`src/rtl/traffic_light_monitor.sv`:
```
// traffic_light_monitor: tracks the highway/farm light sequence and flags illegal codes, order and phase timing.
module traffic_light_monitor #(
  parameter int HY_CYC = 6,
  parameter int FG_CYC = 11,
  parameter int FY_CYC = 4
) (
  input  logic       clk,
  input  logic       reset,
  input  logic [2:0] light_HW,
  input  logic [2:0] light_FM,
  input  logic       fault_clr,
  output logic       locked,
  output logic [1:0] phase,
  output logic       fault,
  output logic [1:0] fault_code,
  output logic [7:0] cycle_cnt
);
  typedef enum logic {SYNC, TRACK} state_t;
  state_t state, state_n;
  logic [5:0] pair;
  logic       legal, err;
  logic [1:0] code, err_code, phase_n, fault_code_n;
  logic [7:0] dur_cnt, dur_n, cycle_n, lim;
  logic       fault_n;
  assign pair   = {light_HW, light_FM};
  assign legal  = pair inside {6'b100_001, 6'b010_001, 6'b001_100, 6'b001_010};
  assign code   = pair == 6'b010_001 ? 2'd1 : pair == 6'b001_100 ? 2'd2 : pair == 6'b001_010 ? 2'd3 : 2'd0;
  assign lim    = phase == 2'd1 ? 8'(HY_CYC) : phase == 2'd2 ? 8'(FG_CYC) : 8'(FY_CYC);
  assign locked = state == TRACK;
  always_comb begin
    state_n  = state;
    phase_n  = phase;
    dur_n    = dur_cnt;
    cycle_n  = cycle_cnt;
    err      = 1'b0;
    err_code = 2'd0;
    if (state == SYNC) begin
      if (legal && code == 2'd0) begin
        state_n = TRACK;
        phase_n = 2'd0;
        dur_n   = 8'd1;
      end
    end else if (!legal) begin
      err      = 1'b1;
      err_code = 2'b01;
    end else if (code == phase) begin
      // phase 00 has no limit; others overrun once the limit is already reached
      if (phase != 2'd0 && dur_cnt >= lim) begin
        err      = 1'b1;
        err_code = 2'b11;
      end else dur_n = dur_cnt == 8'hff ? dur_cnt : dur_cnt + 8'd1;
    end else if (code == phase + 2'd1) begin
      if (phase != 2'd0 && dur_cnt < lim) begin
        err      = 1'b1;
        err_code = 2'b11;
      end else begin
        phase_n = code;
        dur_n   = 8'd1;
        cycle_n = phase == 2'd3 ? cycle_cnt + 8'd1 : cycle_cnt;
      end
    end else begin
      err      = 1'b1;
      err_code = 2'b10;
    end
    if (err) state_n = SYNC;
    fault_n      = err | (fault & ~fault_clr);
    fault_code_n = err && (!fault || fault_clr) ? err_code : fault_clr ? 2'd0 : fault_code;
  end
  always_ff @(posedge clk) begin
    if (reset) begin
      state      <= SYNC;
      phase      <= 2'd0;
      dur_cnt    <= 8'd0;
      cycle_cnt  <= 8'd0;
      fault      <= 1'b0;
      fault_code <= 2'd0;
    end else begin
      state      <= state_n;
      phase      <= phase_n;
      dur_cnt    <= dur_n;
      cycle_cnt  <= cycle_n;
      fault      <= fault_n;
      fault_code <= fault_code_n;
    end
  end
endmodule

```
`config.mk`:
```
export PLATFORM = ihp-sg13g2
export DESIGN_NAME = traffic_light_monitor
export DESIGN_NICKNAME = d
export VERILOG_FILES = /design/src/rtl/traffic_light_monitor.sv
export SDC_FILE = /design/constraint.sdc
export NUM_CORES = 1
export LEC_CHECK = 0
export BUFFER_PORTS_ARGS = -buffer_cell sg13g2_buf_2
export CAP_MARGIN = 20
export CORE_AREA = 18 18 120 123
export CTS_CLUSTER_DIAMETER = 40
export CTS_CLUSTER_SIZE = 5
export DETAILED_ROUTE_END_ITERATION = 10
export DIE_AREA = 0 0 138 141
export PLACE_DENSITY = 0.5
export SLEW_MARGIN = 20
export SYNTH_ARGS = -nofsm -noshare
export SYNTH_HDL_FRONTEND = slang
export SYNTH_SLANG_ARGS = --single-unit
```
`constraint.sdc`:
```
create_clock -name clk -period 1.5 [get_ports clk]
set_input_delay 0.225 -clock clk [delete_from_list [all_inputs] [get_ports clk]]
set_output_delay 0.225 -clock clk [all_outputs]
set_load 0.1 [all_outputs]
```
# Word-level counts from Yosys, hierarchy flattened

Cells that the tools add are included.
Widths: inputs -> output; s select.

Flip-flop bits (word level): 22
Bits in latches: 0
Bits in writable memories: 0
Memory bits (read-only): 0
Input port bits: 9
Word-level logic and storage cells: 84
Memories kept: 0

$add $sub $neg: 3
$mul: 0
Div/mod/pow operators: 0
Magnitude comparators: 2
Equality and inequality tests: 18
Shift-type cells: 0
Multiplexer cells: 35
Bitwise operators: 5
Reductions and logical operators: 15

Operator list:

| cell                | count |
|---|---|
| $mux 8              | 8 |
| $mux 2              | 17 |
| $add 8x1->8 const B | 2 |
| $eq 6x4->1 const B  | 2 |
| $reduce_and 6->1    | 2 |
| $ne 3x3->1 const B  | 3 |
| $eq 8x8->1 const B  | 1 |
| $ge 8x4->1          | 1 |
| $lt 8x4->1          | 1 |
| $mux 1              | 8 |
| $mux 4              | 2 |
| $eq 6x5->1 const B  | 1 |
| $eq 6x6->1 const B  | 1 |
| $reduce_bool 2->1   | 3 |
| $reduce_and 5->1    | 1 |
| $eq 2x2->1          | 2 |
| $eq 2x2->1 const B  | 2 |
| $logic_and 1x1->1   | 4 |
| $ne 2x1->1 const B  | 2 |
| $ne 2x2->1 const B  | 2 |
| $reduce_bool 4->1   | 1 |
| $ne 3x1->1 const B  | 1 |
| $not 1->1           | 3 |
| $add 2x1->2 const B | 1 |
| 7 further kinds     | 7 |

# Depth between registers and ports, before layout

Gate-level depths: netlist of the first run.

Depth in word-level cells: 12
Depth in mapped cells: 10
Mapped depth without buffers: 7

# Least setup slack after synthesis of the first run

No wires, ideal clock.

Kind: reg-to-reg
From: register phase[1]
To: register dur_cnt[5]
Setup time: 0.122 ns
Data arrival time: 1.665 ns
Required time: 1.378 ns
Slack: -0.286 ns
Cell stages (with the launch flop): 10
Buffers on the path: 2
Cell sequence: dfrbpq_1 buf_8 inv_1 nor4_1 o21ai_1 buf_4 o21ai_1 nand4_1 nand4_1 mux2_1

Longest elaborated chain between the ends: 7
Elaborated cells on any way between the ends: 20
Classes of those cells: add/sub: 1; order compare: 2; eq/ne: 8; mux: 5; reduce/logical: 4

Ends and longest elaborated chain:

| element                                         | RTL line | text |
|---|---|---|
| from (decl)                                     | 13       | `output logic [1:0] phase,` |
| from (signal assigned)                          | 79       | `phase <= phase_n;` |
| $eq 2x2->1                                      | 28       | `assign lim = phase == 2'd1 ? 8'(HY_CYC) : phase == 2'd2 ? 8'(FG_CYC) : 8'(FY_CYC);` |
| $mux 4 (2 in series)                            | 28       |  |
| $ge 8x4->1 / $lt 8x4->1 (equally long branches) | 48, 53   |  |
| $logic_and 1x1->1 (on tied branches)            | 48, 53   |  |
| $ne 3x3->1 (no line)                            | --       |  |
| $reduce_and 6->1 (no line)                      | --       |  |
| to (signal assigned)                            | 80       | `dur_cnt <= dur_n;` |
| to (decl)                                       | 23       | `logic [7:0] dur_cnt, dur_n, cycle_n, lim;` |

Several ways; a longest one is shown, not always the timed one. The select of a mux whose other input is x is not followed.
A chain may end at the register's enable or synchronous reset.

# Worst setup path after layout of the first run

Same ends and word-level chain as after synthesis.

==> results of run 1 <==
[power breakdown]
| part | switching [W] | internal (W) |
|---|---|---|
| registers | 0.0000000380 | 0.000791 |
| clock network | 0.000138 | 0.000127 |
| logic | 0.0000341 | 0.0000260 |
| total | 0.000172 | 0.000944 |
[timing repair]
action,4_1_cts,5_1_grt
setup buffers,0,3
resized for setup,0,8
setup endpoints to repair,0,19
hold buffers,0,0
[through the flow]
step / hold slack [ns] / total power, W / area (um^2) / utilization (%)
after floorplan: 0.297 / 0.000838 / 3180 / -
after global placement: 0.306 / 0.000860 / 3620 / 34.8
after detailed placement: 0.311 / 0.000861 / 3620 / 34.8
after CTS: 0.259 / 0.00113 / 3700 / 35.6
after global routing: 0.270 / 0.00116 / 3740 / 36.0
final: 0.260 / 0.00112 / 3740 / 36.0
[path summary, 6_finish.rpt]
kind / to / slack (ns) / cells past startpoint / start
setup / recovery: dur_cnt[5] / 0.07 / 7 / phase[1]
hold / removal: fault_code[0] / 0.26 / 3 / reset
setup reg to reg: dur_cnt[5] / 0.07 / 7 / phase[1]
hold reg to reg: cycle_cnt[7] / 0.32 / 2 / cycle_cnt[7]
[registers in the layout (all words and copies together), names as in the netlist]
signal	cells
cycle_cnt	8
dur_cnt	8
fault_code	2
phase	2
fault	1
locked	1
[layer usage]
layer   share of wire [%]  vias up  track usage (%)
Metal4                2.1        0                0
Metal5                  0        -                0
Metal1                  -      936                -
Metal2                 50      731             10.6
Metal3                 48       22             7.48
[area by class of cell]
cell class | count | area [um^2]
clock inverter | 2 | 10.9
multi-input combinational | 166 | 1730
clock buffer | 5 | 72.6
sequential | 22 | 1080
fill | 716 | 6640
timing repair buffer | 74 | 610
tie | 22 | 160
inverter | 14 | 78.0
[layout by cell type, fill, tap and decap left out, types with 3 or more instances in the layout]
cell and n:
nor2_1 25, buf_4 8, dfrbpq_1 19, a221oi_1 9, nand4_1 11, xnor2_1 4, xor2_1 3, mux2_1 4
nand2_1 13, inv_1 15, o21ai_1 16, nor2b_1 5, buf_2 28, dfrbpq_2 3, nand3_1 11, nand2b_1 5
nor3_1 4, or3_1 6, a21oi_1 10, and3_1 4, buf_1 43, tiehi 22, and2_1 9, or2_1 5
[kinds of logic after synthesis]
group | after synthesis | synth area share [%]
compound gates | 41 | 14.3
xor+xnor | 7 | 3.37
buf+inv | 23 | 7.41
flops | 22 | 35.8
mux | 5 | 3.07
other cells | 1 | 0.241
simple gates | 113 | 35.8
[worst max-delay path, stage by stage (launching register included)]
cell and delay (ns):
dfrbpq_2 0.21, or2_1 0.11, a221oi_1 0.15, o21ai_1 0.18, o21ai_1 0.15, nand4_1 0.25, nand4_1 0.11, mux2_1 0.17
==> run metrics, run 1 <==
outcome finished clean; vias in the first global route 1768; Hold Vio Cnt, Final 0; Initial DRC Count 87; CTS tree built; # diodes 0; Root Driver buf_4; Yosys top cell by area dfrbpq_1; Total Wirelength just over 6 mm; Slew Limit Fails 0; DR vias/cell about 5.5; CP arrival 1.52 ns; antenna violations before repair 0; DP Worst Slack -0.0579 ns; maximum vdd drop approximately 2.3 mV; Final min period roughly 1.4 ns; final worst path period share 95.6%; First-pass DRT Iterations 4; flops & latches, synth 22; first-pass GRT wire length 9.86 mm; # Taps 0; # H-tree levels 2; count of non-filler cells in the finished layout 305; Clock transition at path regs 0.05 ns; total number of vias 1689; ratio of cells with drive above 1 in the final layout about 17%; Top FF cell, synth dfrbpq_1; pins over their fanout limit 0; Buffers on Ports 22; Max Cap Violations 0; post-synthesis cell area 0.00301 mm^2; Core Region 0.0104 mm^2; Slew headroom 90.4%; row cnt 27; Crit Path Category register to register; Metal3 wire length 2.91 mm; top achievable clock speed 0.698 GHz; Seq/Total Area, Yosys 35.8%; Setup TNS 0 ns; DRC 0; Avg Synthesized Cell Area between 10 and 15 um^2; top post-synthesis cells by count 26 x nor2_1, 22 x dfrbpq_1, 16 x o21ai_1, 14 x inv_1, 13 x nand2_1; routability-driven placement congestion ratio 0.487; Final Net Count roughly 310; RSZ-0062 raised after global routing yes; CTS sink cnt 22; CP Capture Type register; setup violators final 0; placed insts 295; top-area cell type share of the netlist area 35.8%; worst setup margin 0.0665 ns; Top Ports 23; Clk Latency, worst-skew pair roughly 0.20 ns; wire length on Metal2 ~3.0 mm; power density over the cells 298 mW/mm^2; Worst Tran Pin Value 0.242 ns; CP Max Fanout 5; Starting Density 29.0%; Remaining Overflow, GRT 0; Total GRT Usage under 10%; CTS Buffer Depth 2; nature of the critical path startpoint register; antenna-violating nets left 0; die area 0.0195 mm^2; Synth Instances roughly 210; die width 138 um; worst hold-check path type input pin to register; area grow syn2layout 24.3%; Setup Skew 0.00533 ns; CTS buffer count 5; count leader, synth nor2_1; largest net degree at the start of global routing 9; Metal4 wire length approximately 130 um; Pleak 422 nW; Die Y 141 um; Synth cell types 36; Worst EP required 1.59 ns; post-DP HPWL 4.92 mm; WL per Instance about 20 um; Synth Warn # 1; top cells by area, synth dfrbpq_1 36%, nor2_1 6.3%, o21ai_1 4.8%
Note: power is estimated with default switching activity, not from simulation.
==> inputs of run 2 (changes only) <==
--- a/config.mk
+++ b/config.mk
@@ -12,7 +12,7 @@
 export CTS_CLUSTER_SIZE = 5
 export DETAILED_ROUTE_END_ITERATION = 10
 export DIE_AREA = 0 0 138 141
-export PLACE_DENSITY = 0.5
+export PLACE_DENSITY = 0.49
 export SLEW_MARGIN = 20
 export SYNTH_ARGS = -nofsm -noshare
 export SYNTH_HDL_FRONTEND = slang
==> constraint.sdc (replaced) <==
create_clock -name clk -period 1.7 [get_ports clk]
set_input_delay 0.255 -clock clk [delete_from_list [all_inputs] [get_ports clk]]
set_output_delay 0.255 -clock clk [all_outputs]
set_load 0.1 [all_outputs]
==> run metrics, run 2 (same netlist as run 1, synthesis figures left out) <==
Setup TNS 0 ns (unchanged); outcome finished clean; area grow syn2layout 15.1%; CTS sink cnt 22 (unchanged); post-DP HPWL 4.75 mm (-3.4%); Hold Vio Cnt, Final 0 (unchanged); CP Max Fanout 6 (+1); Final Net Count 282 (-10%); die width 138 um (unchanged); hold_sp reset; Initial DRC Count 73 (-16%); DP Worst Slack 0.00921 ns (+0.0671 ns); final worst path period share 89.6% (-5.9 points); DRC 0 (unchanged); GR Layer Usage Metal2 10.6% (unchanged); Core Region 0.0104 mm^2 (unchanged); Die Y 141 um (unchanged); worst hold-check path type input pin to register; Final min period 1.52 ns (+0.0902 ns); # Taps 0 (unchanged); commonest non-fill, non-tap cells in the layout 26 x nor2_1, 22 x tiehi, 22 x buf_2; Starting Density 29.0% (unchanged); # H-tree levels 2 (unchanged); Top Ports 23 (unchanged); Root Driver buf_4; Largest regs cycle_cnt x8, dur_cnt x8; Metal3 Track Usage GR 7.25% (-0.23 points); Slew Limit Fails 0 (unchanged); Worst EP required 1.76 ns (+0.17 ns); count of non-filler cells in the finished layout 273 (-10%); Slew headroom 89.5% (-0.84 points); RSZ-0062 raised after global routing no; ratio of cells with drive above 1 in the final layout 13.9% (-3.5 points); die area 0.0195 mm^2 (unchanged); maximum vdd drop 2.62 mV (+13%); Fill cells 723 (+0.98%); slowest stage delay, CP 0.22 ns (-0.03 ns); CP cell instances buf_1 > nor4_1 > o21ai_1 > buf_8 > o21ai_1 > nand3_1 > a221oi_1 > a221oi_1; CTS Buffer Depth 2 (unchanged); Metal4 usage 0.0980% (+0.098 points); Buffers on Ports 22 (unchanged); Crit Path Category register to register; setup violators final 0 (unchanged); CP Capture Type register; placed insts 265 (-10%); # diodes 0 (unchanged); Worst Tran Pin Value 0.263 ns (+0.0211 ns); Max Cap Violations 0 (unchanged); reg-to-reg slack, setup 0.18 ns (+0.11 ns); largest net degree at the start of global routing 9 (unchanged); DR vias/cell 5.96 (+7.6%); # resized after CTS 0 (unchanged); most common cell after layout, fill and taps aside nor2_1; power density over the cells 284 mW/mm^2 (-4.9%); Total GRT Usage 4.37% (-0.047 points); Metal3 wire length 2.70 mm (-7.1%); worst setup margin 0.176 ns (+0.110 ns); Clk Latency, worst-skew pair 0.20 ns (about the same); top achievable clock speed 0.656 GHz (-5.9%); R2R depth 8 (+1); Pleak 437 nW (+3.6%); antenna-violating nets left 0 (unchanged); pins over their fanout limit 0 (unchanged); CP arrival 1.58 ns (+0.06 ns); CTS tree built; Setup Skew 0.00659 ns (+0.00126 ns); hold depth 2 (-1); hold slack final 0.251 ns (-0.00876 ns); First-pass DRT Iterations 4 (unchanged); WL per Instance 22.1 um (+12%); launching point of the worst reg2reg path phase[0]; row cnt 27 (unchanged); post-CTS setup buffers 0 (unchanged); CP Buf/Inv Count 2 (+2); Remaining Overflow, GRT 0 (unchanged); RR Endpoint fault_code[0]; CTS buffer count 5 (unchanged); placed instance area 0.00336 mm^2 (-7.1%); Critical-path top delay cell nand3_1; Metal4 wire length 76 um (-40%); first-pass GRT wire length 9.73 mm (-1.3%); nature of the critical path startpoint register; Hold EP dur_cnt[3]; Top Usage Layer GRT Metal2; wire length on Metal2 3.25 mm (+8.4%); hold bufs inserted after CTS 0 (unchanged); routability-driven placement congestion ratio 0.492 (+1.0%); vias in the first global route 1668 (-5.7%); Clock transition at path regs 0.04 ns (about the same); Total Wirelength 6.04 mm (about the same); post-route design area 0.00347 mm^2 (-7.4%); antenna violations before repair 0 (unchanged); delay-heaviest family, CP compound AO/OA/AOI/OAI gates; total number of vias 1627 (-3.7%)
==> run 2: final cells by class <==
type / instances / area, um^2 / share of cell area, %
clock buffers: 5 / 72.6 / 2.09
clock inverters: 2 / 10.9 / 0.314
inverters: 14 / 76.2 / 2.20
multi-input cells: 166 / 1700 / 49.2
flip-flops and latches: 22 / 1080 / 31.2
tie cells: 22 / 160 / 4.61
repair buffers: 42 / 361 / 10.4
==> run 2: worst max path at each step <==
stage                start       endpoint  slack, ns  cells past startpoint
6_report          phase[0]  fault_code[0]       0.18                      8
5_1_grt           phase[1]     dur_cnt[6]       0.02                      8
4_1_cts         dur_cnt[1]   cycle_cnt[7]       0.09                      7
3_5_place_dp   light_FM[1]   cycle_cnt[7]      0.009                      8
3_3_place_gp   light_FM[2]     dur_cnt[3]       0.02                      9
2_1_floorplan     phase[1]     dur_cnt[5]        0.1                      9
==> run 2: report_power, final <==
part	internal, W	switching (W)
Combinational	0.0000181	0.0000286
Sequential	0.000698	0.0000000371
Clock	0.000112	0.000127
Total	0.000828	0.000155
==> run 2: worst register-to-register path, delay by kind of cell (launching register included) <==
kind	cells	stage delay, ns
compound gates	4	0.57
buf+inv	2	0.23
flops	1	0.21
simple gates	2	0.39
==> run 2: metrics by stage <==
stage	power (W)	util, %
3_5_place_dp	0.000754	32.3
6_report	0.000984	33.4
4_1_cts	0.000997	33.1
5_1_grt	0.00102	33.4
2_1_floorplan	0.000739	-
3_3_place_gp	0.000753	32.3
==> run 2: per-layer routing <==
layer | part of all wire, % | vias up
Metal5 | 0.066 | -
Metal3 | 45 | 20
Metal1 | - | 872
Metal4 | 1.3 | 2
Metal2 | 54 | 733
